This design was run with a modified .lib file in place of the original IHP SG13G2 PDK's. Gate delays, capacitances and power were changed (see the excerpt below), so these are not the results of the original IHP SG13G2. The PDK's .lef, .gds and wire RC files are unchanged.

===== config.mk =====
export PLATFORM = ihp-sg13g2
export DESIGN_NAME = mem_wb_stage
export DESIGN_NICKNAME = d
export VERILOG_FILES = /design/src/rtl/mem_wb_stage_pkg.sv /design/src/rtl/mem_wb_stage_load_extract.sv /design/src/rtl/mem_wb_stage.sv
export SDC_FILE = /design/constraint.sdc
export NUM_CORES = 1
export LEC_CHECK = 0
export BUFFER_PORTS_ARGS = -buffer_cell sg13g2_buf_2
export CAP_MARGIN = 40
export CORE_UTILIZATION = 26
export DETAILED_ROUTE_END_ITERATION = 16
export LIB_FILES = /design/modified/sg13g2_stdcell_typ_1p20V_25C.lib
export SETUP_SLACK_MARGIN = 0.02
export SYNTH_ARGS = -nofsm -noshare
export SYNTH_HDL_FRONTEND = slang
export SYNTH_SLANG_ARGS = --single-unit
export TNS_END_PERCENT = 10

===== constraint.sdc =====
create_clock -name clk -period 9.4 [get_ports clk]
set_input_delay 1.88 -clock clk [delete_from_list [all_inputs] [get_ports clk]]
set_output_delay 1.88 -clock clk [all_outputs]
set_load 0.01 [all_outputs]

===== src/rtl/mem_wb_stage_pkg.sv =====
// mem_wb_stage_pkg: shared constants for the memory/write-back stage.
//   OPC_*  : RV32I major opcodes decoded by the stage
//   FNC_*  : load and CSR funct3 encodings
//   CSR_*  : tohost and counter CSR addresses
//   NOP_INST : addi x0, x0, 0, loaded on reset and bubble
//   mem_wb_state_e : stage FSM states
package mem_wb_stage_pkg;

  localparam logic [6:0] OPC_LUI    = 7'b0110111;
  localparam logic [6:0] OPC_AUIPC  = 7'b0010111;
  localparam logic [6:0] OPC_JAL    = 7'b1101111;
  localparam logic [6:0] OPC_JALR   = 7'b1100111;
  localparam logic [6:0] OPC_BRANCH = 7'b1100011;
  localparam logic [6:0] OPC_LOAD   = 7'b0000011;
  localparam logic [6:0] OPC_STORE  = 7'b0100011;
  localparam logic [6:0] OPC_OP_IMM = 7'b0010011;
  localparam logic [6:0] OPC_OP     = 7'b0110011;
  localparam logic [6:0] OPC_SYSTEM = 7'b1110011;

  localparam logic [2:0] FNC_LB     = 3'b000;
  localparam logic [2:0] FNC_LH     = 3'b001;
  localparam logic [2:0] FNC_LW     = 3'b010;
  localparam logic [2:0] FNC_LBU    = 3'b100;
  localparam logic [2:0] FNC_LHU    = 3'b101;
  localparam logic [2:0] FNC_CSRRW  = 3'b001;
  localparam logic [2:0] FNC_CSRRS  = 3'b010;
  localparam logic [2:0] FNC_CSRRC  = 3'b011;
  localparam logic [2:0] FNC_CSRRWI = 3'b101;

  localparam logic [11:0] CSR_TOHOST   = 12'h51E;
  localparam logic [11:0] CSR_CYCLE    = 12'hC00;
  localparam logic [11:0] CSR_CYCLEH   = 12'hC80;
  localparam logic [11:0] CSR_INSTRET  = 12'hC02;
  localparam logic [11:0] CSR_INSTRETH = 12'hC82;

  localparam logic [31:0] NOP_INST = 32'h0000_0013;

  typedef enum logic {
    ST_ACCEPT,
    ST_WAIT_MEM
  } mem_wb_state_e;

endpackage


===== src/rtl/mem_wb_stage_load_extract.sv =====
// load_extract: combinational load-data alignment and sign extension.
//   funct3 : load funct3 (LB/LH/LW/LBU/LHU)
//   off    : byte offset, address[1:0]
//   rdata  : raw word from data memory
//   aligned: value to write back
module load_extract
  import mem_wb_stage_pkg::*;
#(
  parameter int unsigned XLEN = 32
) (
  input  logic [2:0]      funct3,
  input  logic [1:0]      off,
  input  logic [XLEN-1:0] rdata,
  output logic [XLEN-1:0] aligned
);

  logic [7:0]  w_byte;
  logic [15:0] w_half;

  always_comb begin
    w_byte  = rdata[{off, 3'b000} +: 8];
    // Halfword selection ignores off[0]; misaligned halves read the aligned half.
    w_half  = off[1] ? rdata[31:16] : rdata[15:0];
    aligned = rdata;
    case (funct3)
      FNC_LB:  aligned = {{(XLEN-8){w_byte[7]}}, w_byte};
      FNC_LBU: aligned = XLEN'(w_byte);
      FNC_LH:  aligned = {{(XLEN-16){w_half[15]}}, w_half};
      FNC_LHU: aligned = XLEN'(w_half);
      FNC_LW:  aligned = rdata;
      default: aligned = rdata;
    endcase
  end

endmodule


===== src/rtl/mem_wb_stage.sv =====
// mem_wb_stage: memory-response / write-back stage of the 3-stage RV32I core.
// Registers the execute result, stalls loads until dmem_resp_valid, aligns
// load data, drives the register-file write port, keeps a two-deep
// instruction/data history for forwarding and owns the tohost CSR.
// Optional build macro MEM_WB_COUNTERS_EN adds 64-bit cycle/instret counters.
// Ports:
//   clk, reset                : clock, async active-high reset
//   x_valid/x_inst/x_pc/x_alu/x_rs1_data : execute-stage offer
//   x_stall                   : freeze upstream stages
//   dmem_resp_valid/dmem_rdata: data-memory response
//   wb_we/wb_rd/wb_data       : register-file write port
//   mem_wb_inst, prev_prev_inst, prev_prev_data : forwarding history
//   csr_tohost                : tohost CSR (0x51E)
module mem_wb_stage #(
  parameter int unsigned XLEN     = 32,
  parameter logic [31:0] NOP_INST = mem_wb_stage_pkg::NOP_INST
) (
  input  logic            clk,
  input  logic            reset,
  input  logic            x_valid,
  input  logic [31:0]     x_inst,
  input  logic [XLEN-1:0] x_pc,
  input  logic [XLEN-1:0] x_alu,
  input  logic [XLEN-1:0] x_rs1_data,
  output logic            x_stall,
  input  logic            dmem_resp_valid,
  input  logic [XLEN-1:0] dmem_rdata,
  output logic            wb_we,
  output logic [4:0]      wb_rd,
  output logic [XLEN-1:0] wb_data,
  output logic [31:0]     mem_wb_inst,
  output logic [31:0]     prev_prev_inst,
  output logic [XLEN-1:0] prev_prev_data,
  output logic [XLEN-1:0] csr_tohost
);
  import mem_wb_stage_pkg::*;

  logic [31:0]     r_inst;
  logic [XLEN-1:0] r_pc, r_alu, r_rs1;
  logic            r_valid;
  logic [31:0]     r_pp_inst;
  logic [XLEN-1:0] r_pp_data, r_tohost;

  mem_wb_state_e   r_state, w_state_nxt;
  logic            w_stall;

  logic [6:0]      w_opc;
  logic [2:0]      w_f3;
  logic [11:0]     w_csr;
  logic            w_cnt_rd, w_tohost_wr, w_writes_rd;
  logic [XLEN-1:0] w_tohost_val, w_load_data, w_cnt_data, w_wb_data;

  // ST_WAIT_MEM is entered when a load is captured and held until its
  // response arrives, so a same-cycle response retires without stalling.
  always_ff @(posedge clk or posedge reset) begin
    if (reset) r_state <= ST_ACCEPT;
    else       r_state <= w_state_nxt;
  end

  always_comb begin
    w_stall     = 1'b0;
    w_state_nxt = r_state;
    case (r_state)
      ST_ACCEPT:   w_stall = 1'b0;
      ST_WAIT_MEM: w_stall = !dmem_resp_valid;
      default:     w_stall = 1'b0;
    endcase
    if (!w_stall)
      w_state_nxt = (x_valid && x_inst[6:0] == OPC_LOAD) ? ST_WAIT_MEM : ST_ACCEPT;
  end

  always_ff @(posedge clk or posedge reset) begin
    if (reset) begin
      r_inst  <= NOP_INST;
      r_pc    <= '0;
      r_alu   <= '0;
      r_rs1   <= '0;
      r_valid <= 1'b0;
    end else if (!w_stall) begin
      if (x_valid) begin
        r_inst  <= x_inst;
        r_pc    <= x_pc;
        r_alu   <= x_alu;
        r_rs1   <= x_rs1_data;
        r_valid <= 1'b1;
      end else begin
        r_inst  <= NOP_INST;
        r_pc    <= '0;
        r_alu   <= '0;
        r_rs1   <= '0;
        r_valid <= 1'b0;
      end
    end
  end

  load_extract #(.XLEN(XLEN)) u_load_extract (
    .funct3  (r_inst[14:12]),
    .off     (r_alu[1:0]),
    .rdata   (dmem_rdata),
    .aligned (w_load_data)
  );

`ifdef MEM_WB_COUNTERS_EN
  logic [63:0] r_cycle, r_instret;

  always_ff @(posedge clk or posedge reset) begin
    if (reset) begin
      r_cycle   <= '0;
      r_instret <= '0;
    end else begin
      r_cycle <= r_cycle + 64'd1;
      if (!w_stall && r_valid) r_instret <= r_instret + 64'd1;
    end
  end

  always_comb begin
    w_cnt_data = '0;
    case (w_csr)
      CSR_CYCLE:    w_cnt_data = XLEN'(r_cycle[31:0]);
      CSR_CYCLEH:   w_cnt_data = XLEN'(r_cycle[63:32]);
      CSR_INSTRET:  w_cnt_data = XLEN'(r_instret[31:0]);
      CSR_INSTRETH: w_cnt_data = XLEN'(r_instret[63:32]);
      default:      w_cnt_data = '0;
    endcase
  end
`else
  always_comb w_cnt_data = '0;
`endif

  always_comb begin
    w_opc        = r_inst[6:0];
    w_f3         = r_inst[14:12];
    w_csr        = r_inst[31:20];
    w_cnt_rd     = (w_opc == OPC_SYSTEM) && (w_f3 == FNC_CSRRS || w_f3 == FNC_CSRRC) &&
                   (r_inst[19:15] == 5'd0) &&
                   (w_csr == CSR_CYCLE || w_csr == CSR_CYCLEH ||
                    w_csr == CSR_INSTRET || w_csr == CSR_INSTRETH);
    w_tohost_wr  = (w_opc == OPC_SYSTEM) && (w_f3 == FNC_CSRRW || w_f3 == FNC_CSRRWI) &&
                   (w_csr == CSR_TOHOST);
    w_tohost_val = (w_f3 == FNC_CSRRWI) ? XLEN'(r_inst[19:15]) : r_rs1;
    // Non-writing instructions present zero so the history is deterministic.
    w_writes_rd  = 1'b0;
    w_wb_data    = '0;
    case (w_opc)
      OPC_LUI, OPC_AUIPC, OPC_OP, OPC_OP_IMM: begin
        w_writes_rd = 1'b1;
        w_wb_data   = r_alu;
      end
      OPC_JAL, OPC_JALR: begin
        w_writes_rd = 1'b1;
        w_wb_data   = r_pc + XLEN'(4);
      end
      OPC_LOAD: begin
        w_writes_rd = 1'b1;
        w_wb_data   = w_load_data;
      end
      OPC_SYSTEM: begin
        w_writes_rd = w_cnt_rd;
        w_wb_data   = w_cnt_rd ? w_cnt_data : '0;
      end
      default: begin
        w_writes_rd = 1'b0;
        w_wb_data   = '0;
      end
    endcase
  end

  always_ff @(posedge clk or posedge reset) begin
    if (reset) begin
      r_pp_inst <= NOP_INST;
      r_pp_data <= '0;
      r_tohost  <= '0;
    end else if (!w_stall) begin
      r_pp_inst <= r_inst;
      r_pp_data <= w_wb_data;
      if (r_valid && w_tohost_wr) r_tohost <= w_tohost_val;
    end
  end

  assign x_stall        = w_stall;
  assign wb_we          = r_valid && w_writes_rd && (r_inst[11:7] != 5'd0) && !w_stall;
  assign wb_rd          = r_inst[11:7];
  assign wb_data        = w_wb_data;
  assign mem_wb_inst    = r_inst;
  assign prev_prev_inst = r_pp_inst;
  assign prev_prev_data = r_pp_data;
  assign csr_tohost     = r_tohost;

endmodule


===== ihp-sg13g2_excerpts/config.mk =====
# Excerpt of ihp-sg13g2/config.mk
# A value set with ?= is a default, which the design's own settings replace.
export DONT_USE_CELLS += \
sg13g2_lgcp_1 \
sg13g2_sighold \
sg13g2_slgcp_1 \
sg13g2_dfrbp_2
export CORE_MARGIN ?= 17.5
export PLACE_DENSITY ?= 0.65
export MIN_ROUTING_LAYER    ?= Metal2
export MAX_ROUTING_LAYER    ?= Metal5

===== ihp-sg13g2_excerpts/tech.lef =====
# Excerpt of ihp-sg13g2/lef/sg13g2_tech.lef
LAYER Metal1
  TYPE ROUTING ;
  DIRECTION HORIZONTAL ;
  PITCH 0.42 ;
  WIDTH 0.16 ;
END Metal1
LAYER Metal2
  TYPE ROUTING ;
  DIRECTION VERTICAL ;
  PITCH 0.48 ;
  WIDTH 0.20 ;
END Metal2
LAYER Metal3
  TYPE ROUTING ;
  DIRECTION HORIZONTAL ;
  PITCH 0.42 ;
  WIDTH 0.20 ;
END Metal3
LAYER Metal4
  TYPE ROUTING ;
  DIRECTION VERTICAL ;
  PITCH 0.48 ;
  WIDTH 0.20 ;
END Metal4
LAYER Metal5
  TYPE ROUTING ;
  DIRECTION HORIZONTAL ;
  PITCH 0.42 ;
  WIDTH 0.20 ;
END Metal5
# Excerpt of ihp-sg13g2/lef/sg13g2_stdcell.lef
SITE CoreSite
  CLASS CORE ;
  SIZE 0.48 BY 3.78 ;
END CoreSite

===== ihp-sg13g2_excerpts/setRC.tcl =====
# Excerpt of ihp-sg13g2/setRC.tcl
# kohm/um and pF/um, for estimates until the routed wires are extracted.
set_layer_rc -layer Metal2 -resistance 2.53519E-03 -capacitance 1.69121E-04
set_layer_rc -layer Metal3 -resistance 1.54329E-03 -capacitance 1.82832E-04
set_layer_rc -layer Metal4 -resistance 6.31424E-04 -capacitance 1.66454E-04
set_layer_rc -layer Metal5 -resistance 6.84051E-04 -capacitance 8.57431E-05
set_wire_rc -signal -resistance 2.07259E-03 -capacitance 1.73072E-04
set_wire_rc -clock -resistance 2.48603E-03 -capacitance 1.44812E-04

===== ihp-sg13g2_excerpts/modified/cells.lib =====
/* Modified .lib (not the original IHP SG13G2 values) */
/* An excerpt, not the whole library; the values are the modified ones that the flow read. Cells:
   for some kinds of gate, the type with the most total area after synthesis of run 1. Some cells of
   the worst setup path after synthesis of run 1 are included. Delay tables are given for some arcs
   of that path, cut to the rows and columns near its slews and loads. The other tables are samples,
   cut to their first index points. Other cells, attributes and tables are omitted. */
/* /design/modified/sg13g2_stdcell_typ_1p20V_25C.lib (modified) */
library (sg13g2_stdcell_typ_1p20V_25C) {
  delay_model : table_lookup;
  capacitive_load_unit (1,pf);
  leakage_power_unit : "1pW";
  time_unit : "1ns";
  voltage_unit : "1V";
  input_threshold_pct_fall : 50;
  input_threshold_pct_rise : 50;
  nom_voltage : 1.2;
  output_threshold_pct_fall : 50;
  output_threshold_pct_rise : 50;
  slew_lower_threshold_pct_fall : 20;
  slew_lower_threshold_pct_rise : 20;
  slew_upper_threshold_pct_fall : 80;
  slew_upper_threshold_pct_rise : 80;
  power_lut_template (POWER_7x7ds1) {
    variable_1 : input_transition_time;
    variable_2 : total_output_net_capacitance;
  }
  lu_table_template (TIMING_DELAY_7x7ds1) {
    variable_1 : input_net_transition;
    variable_2 : total_output_net_capacitance;
  }
  power_lut_template (passive_POWER_7x1ds1) {
    variable_1 : input_transition_time;
  }
  cell (sg13g2_a221oi_1) {
    area : 14.5152;
    cell_leakage_power : 202.056;
    pin (Y) {
      direction : "output";
      function : "!((A1*A2)+(B1*B2)+C1)";
      max_capacitance : 0.3;
      timing () {
        related_pin : "A1";
        timing_sense : negative_unate;
        timing_type : combinational;
        cell_rise (TIMING_DELAY_7x7ds1) {
          index_1 ("0.0186, 0.0966, 0.174");
          index_2 ("0.001, 0.0234");
          values ( \
            "0.0875678, 0.252027", \
            "0.110812, 0.276996", \
            "0.126945, 0.295817" \
          );
        }
      }
    }
    pin (A1) {
      direction : "input";
      capacitance : 0.00364886;
    }
    pin (A2) {
      direction : "input";
      capacitance : 0.00369304;
    }
    pin (B1) {
      direction : "input";
      capacitance : 0.00359717;
    }
    pin (B2) {
      direction : "input";
      capacitance : 0.00371533;
    }
    pin (C1) {
      direction : "input";
      capacitance : 0.00351276;
    }
  }
  cell (sg13g2_and2_1) {
    area : 9.072;
    cell_leakage_power : 199.535;
    pin (X) {
      direction : "output";
      function : "(A*B)";
      max_capacitance : 0.3;
    }
    pin (A) {
      direction : "input";
      capacitance : 0.00211032;
    }
    pin (B) {
      direction : "input";
      capacitance : 0.00210498;
    }
  }
  cell (sg13g2_and4_1) {
    area : 14.5152;
    pin (X) {
      direction : "output";
      function : "(A*B*C*D)";
      max_capacitance : 0.3;
      timing () {
        related_pin : "B";
        timing_sense : positive_unate;
        timing_type : combinational;
        cell_rise (TIMING_DELAY_7x7ds1) {
          index_1 ("0.174, 0.3294, 0.6408");
          index_2 ("0.001, 0.0234");
          values ( \
            "0.178754, 0.262865", \
            "0.214916, 0.301948", \
            "0.268123, 0.361053" \
          );
        }
      }
    }
    pin (A) {
      direction : "input";
      capacitance : 0.00196691;
    }
    pin (B) {
      direction : "input";
      capacitance : 0.00207151;
    }
    pin (C) {
      direction : "input";
      capacitance : 0.00206769;
    }
    pin (D) {
      direction : "input";
      capacitance : 0.00207429;
    }
  }
  cell (sg13g2_buf_1) {
    area : 7.2576;
    cell_leakage_power : 254.832;
    pin (X) {
      direction : "output";
      function : "A";
      max_capacitance : 0.3;
      timing () {
        related_pin : "A";
        timing_sense : positive_unate;
        timing_type : combinational;
        cell_rise (TIMING_DELAY_7x7ds1) {
          index_1 ("0.0186, 0.0966, 0.174");
          index_2 ("0.001, 0.0234, 0.039, 0.0648, 0.108");
          values ( \
            "0.0581501, 0.134919, 0.185902, 0.270058, 0.410634", \
            "0.0970799, 0.174597, 0.225664, 0.309687, 0.450478", \
            "0.121432, 0.199811, 0.250781, 0.334946, 0.475549" \
          );
        }
      }
    }
    pin (A) {
      direction : "input";
      capacitance : 0.00251236;
    }
  }
  cell (sg13g2_dfrbpq_1) {
    area : 48.9888;
    cell_leakage_power : 765.774;
    pin (Q) {
      direction : "output";
      function : "IQ";
      max_capacitance : 0.3;
      timing () {
        related_pin : "CLK";
        timing_sense : non_unate;
        timing_type : rising_edge;
        cell_rise (TIMING_DELAY_7x7ds1) {
          index_1 ("0.0186, 0.0966");
          index_2 ("0.001, 0.0234");
          values ( \
            "0.189138, 0.268083", \
            "0.234598, 0.314239" \
          );
        }
      }
    }
    pin (CLK) {
      direction : "input";
      capacitance : 0.00252041;
      internal_power () {
        rise_power (passive_POWER_7x1ds1) {
          index_1 ("0.0186, 0.0966, 0.174");
          values ( \
            "0.0102735, 0.00991427, 0.00993882" \
          );
        }
      }
    }
    pin (D) {
      direction : "input";
      capacitance : 0.00129185;
    }
    pin (RESET_B) {
      direction : "input";
      capacitance : 0.00462886;
    }
    ff (IQ,IQN) {
      clear : "RESET_B'";
      clocked_on : "CLK";
      next_state : "D";
    }
  }
  cell (sg13g2_inv_1) {
    area : 5.4432;
    cell_leakage_power : 93.2447;
    pin (Y) {
      direction : "output";
      function : "!(A)";
      max_capacitance : 0.3;
      timing () {
        related_pin : "A";
        timing_sense : negative_unate;
        timing_type : combinational;
        cell_rise (TIMING_DELAY_7x7ds1) {
          index_1 ("0.0186, 0.0966");
          index_2 ("0.001, 0.0234, 0.039");
          values ( \
            "0.0211816, 0.0874438, 0.131981", \
            "0.0410284, 0.1312, 0.177512" \
          );
        }
      }
    }
    pin (A) {
      direction : "input";
      capacitance : 0.00249468;
    }
  }
  cell (sg13g2_mux2_1) {
    area : 18.144;
    cell_leakage_power : 327.631;
    pin (X) {
      direction : "output";
      function : "(!S*A0)+(S*A1)";
      max_capacitance : 0.3;
      timing () {
        related_pin : "A0";
        timing_sense : positive_unate;
        timing_type : combinational;
        cell_rise (TIMING_DELAY_7x7ds1) {
          index_1 ("0.0186, 0.0966");
          index_2 ("0.001, 0.0234");
          values ( \
            "0.080873, 0.153164", \
            "0.117227, 0.189858" \
          );
        }
      }
    }
    pin (A0) {
      direction : "input";
      capacitance : 0.00283616;
    }
    pin (A1) {
      direction : "input";
      capacitance : 0.0029423;
    }
    pin (S) {
      direction : "input";
      capacitance : 0.00515132;
    }
  }
  cell (sg13g2_nand2b_1) {
    area : 9.072;
    pin (Y) {
      direction : "output";
      function : "!(!A_N*B)";
      max_capacitance : 0.3;
      timing () {
        related_pin : "A_N";
        timing_sense : positive_unate;
        timing_type : combinational;
        cell_rise (TIMING_DELAY_7x7ds1) {
          index_1 ("0.0186, 0.0966");
          index_2 ("0.001, 0.0234");
          values ( \
            "0.0552153, 0.124617", \
            "0.0905676, 0.160574" \
          );
        }
      }
    }
    pin (A_N) {
      direction : "input";
      capacitance : 0.00273546;
    }
    pin (B) {
      direction : "input";
      capacitance : 0.00369095;
    }
  }
  cell (sg13g2_nand3_1) {
    area : 9.072;
    cell_leakage_power : 129.034;
    pin (Y) {
      direction : "output";
      function : "!(A*B*C)";
      max_capacitance : 0.3;
      internal_power () {
        related_pin : "C";
        rise_power (POWER_7x7ds1) {
          index_1 ("0.0186, 0.0966");
          index_2 ("0.001, 0.0234, 0.039");
          values ( \
            "0.00211882, 0.00212955, 0.00209386", \
            "0.00192754, 0.00203343, 0.00202821" \
          );
        }
      }
    }
    pin (A) {
      direction : "input";
      capacitance : 0.00351332;
    }
    pin (B) {
      direction : "input";
      capacitance : 0.00367158;
    }
    pin (C) {
      direction : "input";
      capacitance : 0.00363459;
    }
  }
  cell (sg13g2_nor2_1) {
    area : 7.2576;
    cell_leakage_power : 132.678;
    pin (Y) {
      direction : "output";
      function : "!(A+B)";
      max_capacitance : 0.3;
      timing () {
        related_pin : "A";
        timing_sense : negative_unate;
        timing_type : combinational;
        cell_rise (TIMING_DELAY_7x7ds1) {
          index_1 ("0.0186, 0.0966, 0.174");
          index_2 ("0.001, 0.0234");
          values ( \
            "0.0293635, 0.121042", \
            "0.0459274, 0.142828", \
            "0.0549276, 0.161837" \
          );
        }
      }
    }
    pin (A) {
      direction : "input";
      capacitance : 0.00334475;
    }
    pin (B) {
      direction : "input";
      capacitance : 0.00321097;
    }
  }
  cell (sg13g2_o21ai_1) {
    area : 9.072;
    cell_leakage_power : 250.747;
    pin (Y) {
      direction : "output";
      function : "!((A1+A2)*B1)";
      max_capacitance : 0.3;
      timing () {
        related_pin : "A1";
        timing_sense : negative_unate;
        timing_type : combinational;
        cell_rise (TIMING_DELAY_7x7ds1) {
          index_1 ("0.0186, 0.0966, 0.174");
          index_2 ("0.001, 0.0234");
          values ( \
            "0.0888992, 0.297424", \
            "0.126813, 0.340523", \
            "0.151466, 0.377407" \
          );
        }
      }
      internal_power () {
        related_pin : "B1";
        rise_power (POWER_7x7ds1) {
          index_1 ("0.0186, 0.0966, 0.174");
          index_2 ("0.001, 0.0234, 0.039");
          values ( \
            "0.00113925, 0.00148473, 0.0014796", \
            "0.00103608, 0.00132595, 0.00135217", \
            "0.00113583, 0.00122864, 0.00132037" \
          );
        }
      }
    }
    pin (A1) {
      direction : "input";
      capacitance : 0.00323669;
    }
    pin (A2) {
      direction : "input";
      capacitance : 0.00320698;
    }
    pin (B1) {
      direction : "input";
      capacitance : 0.00308124;
    }
  }
  cell (sg13g2_or3_1) {
    area : 12.7008;
    cell_leakage_power : 151.185;
    pin (X) {
      direction : "output";
      function : "(A+B+C)";
      max_capacitance : 0.3;
      timing () {
        related_pin : "A";
        timing_sense : positive_unate;
        timing_type : combinational;
        cell_rise (TIMING_DELAY_7x7ds1) {
          index_1 ("0.0186, 0.0966");
          index_2 ("0.001, 0.0234, 0.039");
          values ( \
            "0.0761766, 0.155992, 0.20757", \
            "0.124422, 0.204703, 0.256233" \
          );
        }
      }
    }
    pin (A) {
      direction : "input";
      capacitance : 0.00236075;
    }
    pin (B) {
      direction : "input";
      capacitance : 0.00230014;
    }
    pin (C) {
      direction : "input";
      capacitance : 0.0021868;
    }
  }
  cell (sg13g2_xnor2_1) {
    area : 14.5152;
    cell_leakage_power : 274.621;
    pin (Y) {
      direction : "output";
      function : "!(A^B)";
      max_capacitance : 0.3;
      timing () {
        related_pin : "A";
        timing_sense : non_unate;
        timing_type : combinational;
        cell_rise (TIMING_DELAY_7x7ds1) {
          index_1 ("0.0186, 0.0966, 0.174");
          index_2 ("0.001, 0.0234");
          values ( \
            "0.0549401, 0.188279", \
            "0.0827572, 0.220769", \
            "0.100038, 0.248831" \
          );
        }
      }
    }
    pin (A) {
      direction : "input";
      capacitance : 0.0053407;
    }
    pin (B) {
      direction : "input";
      capacitance : 0.00483389;
    }
  }
}

# results with the modified .lib
==> After elaboration in Yosys (flattened, before gate mapping) <==
Index checks and enable logic that the tools add are counted.
{ "totals": {"elab_cells": 68, "input_bits": 164, "regBits": 226} }
{ "classes": {"n_mux": 12, "bitwise": 2, "n_shift": 1, "n_addsub": 1, "n_eq_ne": 19, "reduce_logical": 24} }
{ "op_table": {"columns": ["operator", "n"], "rows": [
  ["32-bit 2-to-1 mux", 5],
  ["32-bit one-hot mux with 4 select lines", 1],
  ["32-bit one-hot mux with 3 select lines", 1],
  ["12-bit == test, second input constant", 4],
  ["32-bit by 3-bit adder with 32-bit output, second input constant", 1],
  ["32-bit by 6-bit indexed part select with 8-bit output", 1],
  ["7-bit == test, second input constant", 3],
  ["16-bit 2-to-1 mux", 1],
  ["7-bit by 2-bit == test with 1-bit output, second input constant", 2],
  ["7-bit by 5-bit == test with 1-bit output, second input constant", 2],
  ["7-bit by 6-bit == test with 1-bit output, second input constant", 2],
  ["12-bit by 11-bit == test with 1-bit output, second input constant", 1],
  ["1-bit logical AND", 10],
  ["7-bit OR reduction", 1],
  ["3-bit by 2-bit == test with 1-bit output, second input constant", 2],
  ["3-bit == test, second input constant", 2],
  ["5-bit zero test", 1],
  ["1-bit logical OR", 5],
  ["5-bit nonzero test", 1],
  ["1-bit one-hot mux with 2 select lines", 2],
  ["4-bit OR reduction", 1],
  ["3-bit by 1-bit == test with 1-bit output, second input constant", 1],
  ["3-bit zero test", 1],
  ["1-bit zero test", 2],
  ["other kinds (4)", 6]
]} }

==> Longest topological paths before layout <==
Gate-level depths: netlist of run 1.
{ "depth": {"depth_word": 9, "mapped_depth": 9} }

==> By module <==
A second synthesis of run 1 with hierarchy kept.
{ "unflattened": {"hier_cells": 1320, "area_unflattened_um2": 20987.5} }
{ "modules_own_cells": {"columns": ["module", "area_each_um2", "n_inst", "cells_per_inst"], "rows": [
  ["mem_wb_stage", 19416.3, 1, 1165],
  ["load_extract", 1571.2, 1, 155]
]} }

==> Worst setup path before layout of run 1 <==
No wires, ideal clock.
{ "synth_timing": {"kind": "input port to output port", "start": "in dmem_resp_valid", "end": "out wb_we", "path_buffers": 3, "stages": 5, "path_slack_ps": 4794, "arrival_time_ps": 2726, "path_cell_list": "nand2b_1 > buf_1 > buf_1 > buf_1 > and4_1"} }
{ "synth_between": {"elab_chain_len": 4} }
{ "synth_rtl": {"columns": ["element", "line", "text"], "rows": [
  ["start: declaration", "mem_wb_stage.sv:26", "input logic dmem_resp_valid,"],
  ["1-bit zero test", "mem_wb_stage.sv:65", "ST_WAIT_MEM: w_stall = !dmem_resp_valid;"],
  ["1-bit one-hot mux with 2 select lines", "mem_wb_stage.sv:63", "case (r_state)"],
  ["1-bit zero test", "mem_wb_stage.sv:181", "assign wb_we = r_valid && w_writes_rd && (r_inst[11:7] != 5'd0) && !w_stall;"],
  ["1-bit logical AND", "mem_wb_stage.sv:181", null],
  ["end: declaration", "mem_wb_stage.sv:28", "output logic wb_we,"]
]} }
No other way between the ends.

==> Worst setup path in the final report of run 1 <==
{ "layout_timing": {"start": "in dmem_rdata[31]", "end": "out wb_data[21]"} }
{ "layout_between": {"elab_chain_len": 3} }
{ "layout_rtl": {"columns": ["element", "line", "text"], "rows": [
  ["start: declaration", "mem_wb_stage.sv:27", "input logic [XLEN-1:0] dmem_rdata,"],
  ["32-bit by 6-bit indexed part select with 8-bit output / 16-bit 2-to-1 mux (equally long branches)", "mem_wb_stage_load_extract.sv:21, mem_wb_stage_load_extract.sv:23", null],
  ["32-bit one-hot mux with 4 select lines *", "mem_wb_stage_load_extract.sv:25", "case (funct3)"],
  ["32-bit one-hot mux with 3 select lines *", "mem_wb_stage.sv:144", "case (w_opc)"],
  ["end: declaration", "mem_wb_stage.sv:30", "output logic [XLEN-1:0] wb_data,"]
]} }
Mark *: on every way between the ends. The rest lies on a longest branch, timed or not.

==> Cells and area after synthesis of run 1, for the excerpt's cell types <==
{ "synth_cells_by_type": {"columns": ["cell", "n", "area_um2"], "rows": [
  ["dfrbpq_1", 226, 11071.5],
  ["o21ai_1", 223, 2023.1],
  ["nand3_1", 146, 1324.5],
  ["inv_1", 147, 800.2],
  ["buf_1", 85, 616.9],
  ["mux2_1", 30, 544.3],
  ["a221oi_1", 26, 377.4],
  ["xnor2_1", 25, 362.9],
  ["nor2_1", 31, 225.0],
  ["and2_1", 10, 90.7],
  ["and4_1", 3, 43.5],
  ["or3_1", 3, 38.1],
  ["nand2b_1", 4, 36.3],
  ["types not in the excerpt (19)", 262, 2430.3],
  ["total", 1221, 19984.6]
]} }

==> Cell delays on the worst setup path before layout of run 1 <==
No wires, ideal clock.
{ "synth_launch": {"kind": "input port to output port", "port_arrival_ns": 1.8800} }
{ "synth_arcs": {"columns": ["cell", "pins", "edges", "in_slew_ns", "fanout", "output_load_pF", "cell_delay_ns", "t_out_ns"], "rows": [
  ["nand2b_1", "A_N->Y", "rise->rise", 0.0000, 1, 0.0025, 0.0516, 1.9316],
  ["buf_1", "A->X", "rise->rise", 0.0280, 8, 0.0216, 0.1336, 2.0651],
  ["buf_1", "A->X", "rise->rise", 0.1130, 10, 0.0254, 0.1866, 2.2518],
  ["buf_1", "A->X", "rise->rise", 0.1315, 10, 0.0434, 0.2515, 2.5033],
  ["and4_1", "B->X", "rise->rise", 0.2163, 1, 0.0100, 0.2227, 2.7260]
]} }
{ "synth_capture": {"arrival_time_ns": 2.7260, "required_time_ns": 7.5200, "path_slack_ns": 4.7940} }

# results with the modified .lib
==> results.toml, run 1 <==
[pwr]
switching_power_uw = 429
p_int_mw = 1.81
power_frac_clock_pct = 36.9
switching_share_pct = 19.1
p_leak_nw = 5530
pwr-share-seq_pct = 56.4
p_per_area_mw_per_mm2 = 90.1
peakVddDrop_mv = 2.30
pwr-share-comb_pct = 6.7

[timing]
finalCritPeriodShare_pct = 55.7
setup_tns_ps = 0
hold_viol = 0
rsz0062_at_grt = "false"
holdWs_ps = 334
drv_slew = 0
setup_viol = 0
slew_headroom_pct = 81.6
worst_pin_slew_ps = 462
drv_fanout = 0
fmax_mhz = 191
period_minus_slack_ps = 5230
clock_skew_ps = 16.4

[setup_path]
critPathTopFamily = "buffers and inverters"
crit_required_ps = 7520
crit_buf_inv = 3
worstPathCellList = "buf_2, mux4_1, nand3_1, buf_1, a21oi_1, a221oi_1, o21ai_1, buf_2"
crit_arrival_ps = 3350
crit_type = "in2out"
cp_slowest_cell = "nand3_1"
crit_path_end_kind = "primary output"
critPathMaxFanout = 6
crit_path_start_kind = "input pin"
critPathMaxStageDelay_ps = 290
cp_common_cell = "buf_2"

[clock_network]
numCtsBuffers = 38
clockBufferDepth = 3
tritoncts = "built"
clock_latency_ps = 380
cts_hold_buf = 0
cts.clk_slew.worst_paths_ps = 30
postCtsSetupRepairBufs = 0
post_cts_resized = 0
cts.sinks = 226
cts.htree.levels = 3
root_buffer = "buf_8"

[detailed_routing]
dr.pass1.iters = 6
wirelength_mm = 63.1
ant_nets = 0
remaining_drc_errors = 0
first_iter_violations = 776
routed_via_density = 6.44
wire_per_inst_um = 38.4
vias = 10600

[job]
drv_cap = 0

[floorplan]
n_tap_cell = 0
row_count = 72
start_util_pct = 26.5
fp.dieH_um = 312
ios = 331
die_area_mm2 = 0.0975
coreArea_mm2 = 0.0754
die_x_um = 312

[placed_design]
numPortBuffers = 330
dp_hpwl_mm = 53.0
dp_cells = 1600
globalplace.congestion = 0.586
place_area_mm2 = 0.0232

[final_layout]
final_util_pct = 33.1
fin_area_mm2 = 0.0249
n_antenna_cell = 0
final_cell_mix = "buf_2, dfrbpq_1, o21ai_1, buf_1, inv_1"
finalNetCount = 1804
layout-drive-gt1-share_pct = 22.8
layout_commonest_cell = "buf_2"
area_growth_syn_to_layout_pct = 24.8
final_cells = 1642

[synth]
synth_comb_area_leader = "simple AND/OR/NAND/NOR gates"
synth_cell_type_count = 32
ys_seq_area_share_pct = 55.4
synth_xor_area_share_pct = 1.89
yosys_register_bits = 226
syn_area_per_cell_um2 = 16.4
synthSimpleGateAreaFrac_pct = 16.3
syn_inst = 1221
synthMuxAreaShare_pct = 2.91
synth_compound_area_share_pct = 15.2
synth_area_mm2 = 0.0200
syn_nets = 1385
ys_warn_count = 1

[worst_hold_path]
hp-class = "reg2reg"

[global_routing]
antenna_found_initial = 0
grt_pass1_wl_mm = 87.9
grt_pass1_vias = 10700
grtUsageTotal_pct = 8.19
grt_max_degree = 9
grt_overflow = 0

[run_status]
outcome = "completed"
[power groups by stage]
| stage | clock network, mW | logic (mW) | registers [mW] |
|---|---|---|---|
| after floorplan | 0 | 0.0666 | 1.29 |
| after global placement | 0 | 0.149 | 1.28 |
| after detailed placement | 0 | 0.150 | 1.28 |
| after CTS | 0.833 | 0.151 | 1.27 |
| after global routing | 0.871 | 0.166 | 1.27 |
| final | 0.829 | 0.150 | 1.27 |
[logic make-up after synthesis]
family	after synthesis
AOI/OAI and AO/OA	310
DFF	226
and+or+nand+nor	377
xor gates and xnor gates	26
buffers and inverters	251
muxes	31
[per-layer routing]
layer   global-route usage [%]  up-vias  wire length (um)
Metal5                       0        -                63
Metal4                   0.560        6              3170
Metal3                    12.7      382             27100
Metal2                    20.3     5011             32800
Metal1                       -     5182                 -
[registers in the layout, indices dropped and copies added, names as in the netlist]
register,flops
csr_tohost,32
mem_wb_inst,32
prev_prev_data,32
prev_prev_inst,32
r_alu,32
r_pc,32
r_rs1,32
r_state,1
r_valid,1
[per-stage QoR]
step / total power, mW / setup slack, ps
after floorplan: 1.35 / 3560
after global placement: 1.43 / 4270
after detailed placement: 1.43 / 4210
after CTS: 2.25 / 4210
after global routing: 2.31 / 4130
final: 2.25 / 4170
[final timing paths]
path | depth (start not counted) | to | slack, ps | start
max | 8 | wb_data[21] | 4170 | dmem_rdata[31]
min | 2 | prev_prev_data[20] | 330 | prev_prev_data[20]
max reg2reg | 12 | r_alu[30] | 6690 | r_state
min reg2reg | 2 | prev_prev_data[20] | 330 | prev_prev_data[20]
max in group asynchronous | 7 | prev_prev_data[17] | 6040 | reset
min in group asynchronous | 2 | mem_wb_inst[17] | 1890 | reset
[synthesized netlist by cell type, drive strengths merged]
cell	instances	area [um2]
buf	104	856
xor2	1	14.5
and4	3	43.5
and3	4	50.8
and2	10	90.7
nor3	7	63.5
xnor2	25	363
dfrbpq	226	11100
or4	1	14.5
nand4	10	109
nand2	128	933
nand2b	4	36.3
a22oi	27	293
or2	2	18.1
nor2	31	225
a21o	9	114
o21ai	223	2020
mux4	1	38.1
inv	147	800
or3	3	38.1
nor2b	8	72.6
nand3	146	1320
a221oi	26	377
mux2	30	544
nand3b	2	25.4
a21oi	25	227
nor4	18	218
[area by class of cell]
type / instances / area, um2
multi-input combinational: 744 / 7260
timing repair buffer: 483 / 4100
inverter: 147 / 800
sequential: 226 / 11100
clock buffer: 42 / 1710
fill: 4917 / 50400
[worst register-to-register path, stage delays in order, from the launching register on]
cell,delay [ps]
dfrbpq_1,200
nand2b_1,90
buf_1,200
buf_1,220
buf_1,240
buf_1,210
buf_1,210
buf_1,260
buf_1,230
buf_1,220
buf_1,240
nand3_1,160
o21ai_1,80
(Power assumes the default switching activity.)
==> run 2: changes to the inputs <==
- clock period: 9.4 -> 4.65 ns (I/O delays scaled with it)
# results with the modified .lib
==> run 2 against run 1 <==
Net effect:
- wire length grew 1.2%
- clock-buffer cell count is the same
- non-clock buffer count down 3
- first-iteration DRC count shrank 3.1%
- cell count fell by 0.12%
- utilization fell by 0.058 points
- clock power up 97%
- die area did not move
- largest power group unchanged
- combinational power rose by 100%
- total power grew 100%
- sequential power up 100%
==> results.toml, run 2 (synthesis results as in run 1) <==
[run_status]
outcome = "completed"

[final_layout]
n_antenna_cell = 0
nFillCells = 4926
layout-drive-gt1-share_pct = 23.0
layout_commonest_cell = "buf_2"
finalNetCount = 1801
seq_area_mm2 = 0.0111
final_cell_mix = "buf_2, dfrbpq_1, o21ai_1, buf_1"
multi_input_area_mm2 = 0.00726
fin_area_mm2 = 0.0249
area_growth_syn_to_layout_pct = 24.6

[detailed_routing]
dr.pass1.iters = 5
wirelength_mm = 63.9
highest_layer = "Metal5"
vias = 10400
wire_per_inst_um = 38.9
wl_metal3_mm = 27.3
wl_metal2_mm = 33.6
routed_via_density = 6.33
first_iter_violations = 752
metal4_length_mm = 2.96
ant_nets = 0
remaining_drc_errors = 0

[clock_network]
post_cts_resized = 0
root_buffer = "buf_8"
numCtsBuffers = 38
postCtsSetupRepairBufs = 0
cts.htree.levels = 3
cts.sinks = 226
cts.clk_slew.worst_paths_ps = 30
clockBufferDepth = 3
clock_latency_ps = 380
cts_hold_buf = 0
tritoncts = "built"

[timing]
drv_slew = 0
finalCritPeriodShare_pct = 70.8
hold_viol = 0
worst_pin_slew_ps = 465
setup_tns_ps = 0
drv_fanout = 0
period_minus_slack_ps = 3290
rsz0062_at_grt = "false"
fmax_mhz = 304
setup_viol = 0
clock_skew_ps = 10.9
slew_headroom_pct = 81.5

[pwr]
peakVddDrop_mv = 3.79
p_per_area_mw_per_mm2 = 181
p_leak_nw = 5530

[job]
drv_cap = 0

[global_routing]
grt_max_degree = 9
grt_pass1_wl_mm = 88.8
antenna_found_initial = 0
grt_pass1_vias = 10500
grtUsageTotal_pct = 8.32
grt_overflow = 0

[floorplan]
die_area_mm2 = 0.0975
n_tap_cell = 0
start_util_pct = 26.5
fp.dieH_um = 312
row_count = 72
coreArea_mm2 = 0.0754
ios = 331
die_x_um = 312

[worst_hold_path]
hold_depth = 2
hp-class = "reg2reg"

[setup_path]
crit_path_start_kind = "flop"
rr_endpoint = "r_alu[5]"
r2r_slack_ps = 2430
startpoint = "r_pc[3]"
critPathMaxFanout = 8
crit_arrival_ps = 2360
reg2reg_depth = 9
crit_type = "reg2out"
timing.rr.start = "r_state"
crit_required_ps = 3720
crit_path_end_kind = "primary output"
critPathCapture = "wb_data[20]"

[placed_design]
dp_hpwl_mm = 53.7
globalplace.congestion = 0.582
place_area_mm2 = 0.0232
numPortBuffers = 330
## run 2: metal layers
metal / track usage (%) / up-vias
Metal1: - / 5175
Metal2: 20.8 / 4890
Metal3: 12.8 / 307
Metal4: 0.564 / 6
Metal5: 0 / -
## run 2: power breakdown
| group | switching, mW | internal (mW) |
|---|---|---|
| Clock | 0.612 | 1.01 |
| Sequential | 0.0399 | 2.52 |
| Combinational | 0.200 | 0.104 |
## run 2: area by class of cell
type	instances	share of cell area, %
Inverter	147	3.22
Sequential cell	226	44.5
Clock buffer	42	6.71
Multi-Input combinational cell	744	29.1
Timing Repair Buffer	480	16.4
Clock inverter	1	0.0437
## run 2: critical path, stage by stage (launching register included)
cell and delay [ps]:
dfrbpq_1 310, nand3_1 360, or3_1 380, or4_1 290, xnor2_1 170, a221oi_1 290, inv_1 80, buf_2 110
## run 2: how the worst min path moves through the flow
stage / end / slack, ps / from
final: prev_prev_data[20] / 320 / prev_prev_data[20]
after CTS: prev_prev_data[20] / 330 / prev_prev_data[20]
after global placement: prev_prev_data[6] / 310 / prev_prev_data[6]
after detailed placement: prev_prev_data[20] / 320 / prev_prev_data[20]
after global routing: prev_prev_data[20] / 340 / prev_prev_data[20]
after floorplan: prev_prev_inst[0] / 320 / prev_prev_inst[0]
## run 2: stage by stage
step	power, mW	hold slack (ps)	util, %	setup WS [ps]	std cells
final	4.50	325	33.0	1360	1640
after detailed placement	2.89	315	30.8	1450	1597
after CTS	4.52	327	33.0	1310	1640
after global placement	2.88	314	30.8	1510	1597
after global routing	4.63	343	33.0	1130	1640
after floorplan	2.72	322	-	1580	1221
==> run 3: changes to the inputs <==
- clock period: 4.65 -> 2.8 ns (I/O delays scaled with it)
# results with the modified .lib
==> run 3 against run 2 <==
Net effect:
- setup slack worse by 1300 ps
- non-clock buffer count up 28
- design area up 1.1%
- sequential share of layout area down 0.50 points
- largest power group unchanged
- sequential power up 66%
- clock-buffer cell count unchanged
- worst hold slack better by 6.7 ps
- register-to-register slack worse by 1500 ps
- first-iteration DRC count up 3.2%
- clock skew up 1.4 ps
- clock power up 67%
==> results.toml, run 3 (synthesis results as in run 1) <==
[clock_network]
clockBufferDepth = 3
root_buffer = "buf_8"
numCtsBuffers = 38
tritoncts = "built"
cts.htree.levels = 3
cts.clk_slew.worst_paths_ps = 30
clock_latency_ps = 390
cts.sinks = 226

[placed_design]
dp_cells = 1620
pre_cts_ws_ps = 351
globalplace.congestion = 0.587
numPortBuffers = 330
dp_hpwl_mm = 54.0

[job]
drv_cap = 0

[setup_path]
critPathTopFamily = "simple AND/OR/NAND/NOR gates"
critPathMaxStageDelay_ps = 350
worstPathCellList = "nand3_1, or3_2, or4_1, xnor2_1, a221oi_1, inv_1, buf_2"
crit_path_end_kind = "primary output"
crit_path_start_kind = "flop"
crit_required_ps = 2240
cp_slowest_cell = "or3_2"
crit_arrival_ps = 2190
critPathMaxFanout = 7
crit_type = "reg2out"
crit_buf_inv = 2

[global_routing]
grt_pass1_wl_mm = 89.8
grt_max_degree = 9
antenna_found_initial = 0
grt_pass1_vias = 10700
grtUsageTotal_pct = 8.38
grt_overflow = 0

[timing]
finalCritPeriodShare_pct = 98.2
worst_pin_slew_ps = 430
fmax_mhz = 364
drv_slew = 0
clock_skew_ps = 12.4
rsz0062_at_grt = "true"
fin_ws_ps = 50.9
period_minus_slack_ps = 2750
slew_headroom_pct = 82.8
drv_fanout = 0
hold_viol = 0
setup_viol = 0

[pwr]
p_leak_nw = 5520
peakVddDrop_mv = 10.5
p_per_area_mw_per_mm2 = 298

[floorplan]
ios = 331
n_tap_cell = 0
row_count = 72
fp.dieH_um = 312
coreArea_mm2 = 0.0754
die_area_mm2 = 0.0975
start_util_pct = 26.5
die_x_um = 312

[final_layout]
final_cells = 1668
layout_commonest_cell = "buf_2"
area_growth_syn_to_layout_pct = 26.0
layout-drive-gt1-share_pct = 24.3
final_cell_mix = "buf_2, dfrbpq_1, o21ai_1, buf_1"
finalNetCount = 1829
n_antenna_cell = 0

[detailed_routing]
first_iter_violations = 776
remaining_drc_errors = 0
routed_via_density = 6.37
ant_nets = 0
dr.pass1.iters = 5
vias = 10600
wirelength_mm = 64.3
wire_per_inst_um = 38.6

[worst_hold_path]
hp-class = "reg2reg"

[run_status]
outcome = "completed"
[run 3: cell types whose count changed in the layout (fill, tap and decap cells not counted), sizes merged]
cell | previous run | this run
buf | 522 | 550
[run 3: worst min-delay path, cell delays in order, from the launching register on]
cell	delay, ps
dfrbpq_1	220
nor2_1	50
a21oi_1	20
[run 3: what timing repair did]
item                       CTS  global route
cloned                       0             0
hold buffers                 0             0
resized for setup            0             5
pin swaps                    2            10
setup endpoints to repair    5            24
setup buffers                1             4
[run 3: stage by stage]
step                power (mW)  hold WS [ps]  area, um2  setup TNS [ps]  utilization [%]
global placement          4.79           315      23400               0             31.1
floorplan                 4.52           322      20000               0                -
detailed placement        4.80           321      23400               0             31.1
global route              7.70           332      25200            -190             33.4
finish                    7.49           332      25200               0             33.4
CTS                       7.51           332      25100               0             33.3
[run 3: metal layers]
| metal | GRT usage (%) | vias up | wire length (um) | part of all wire, % |
|---|---|---|---|---|
| Metal2 | 21.0 | 5056 | 33700 | 52 |
| Metal4 | 0.599 | 4 | 3130 | 4.9 |
| Metal3 | 12.8 | 326 | 27500 | 43 |
| Metal1 | - | 5244 | - | - |
| Metal5 | 0 | - | 5 | 0.0078 |
[run 3: path summary, 6_finish.rpt]
path                                     from                  to  slack (ps)  cells past startpoint
setup / recovery                      r_pc[9]         wb_data[20]          50                      7
hold / removal             prev_prev_data[31]  prev_prev_data[31]         330                      2
setup reg to reg               mem_wb_inst[2]      csr_tohost[26]         890                      6
hold reg to reg            prev_prev_data[31]  prev_prev_data[31]         330                      2
max in group asynchronous               reset   prev_prev_data[9]        1400                      5
min in group asynchronous               reset  prev_prev_data[28]         530                      2
[run 3: cell type report]
type                       instances  area, um2
inverter                         147        802
timing repair buffer             508       4360
clock buffer                      42       1670
fill                            4907      50200
clock inverter                     1       10.9
sequential                       226      11100
multi-input combinational        744       7260
[run 3: report_power, final]
part / total (mW) / internal (mW) / switching [mW]
logic: 0.514 / 0.179 / 0.335
registers: 4.26 / 4.19 / 0.0682
clock network: 2.72 / 1.69 / 1.03
total: 7.49 / 6.05 / 1.44
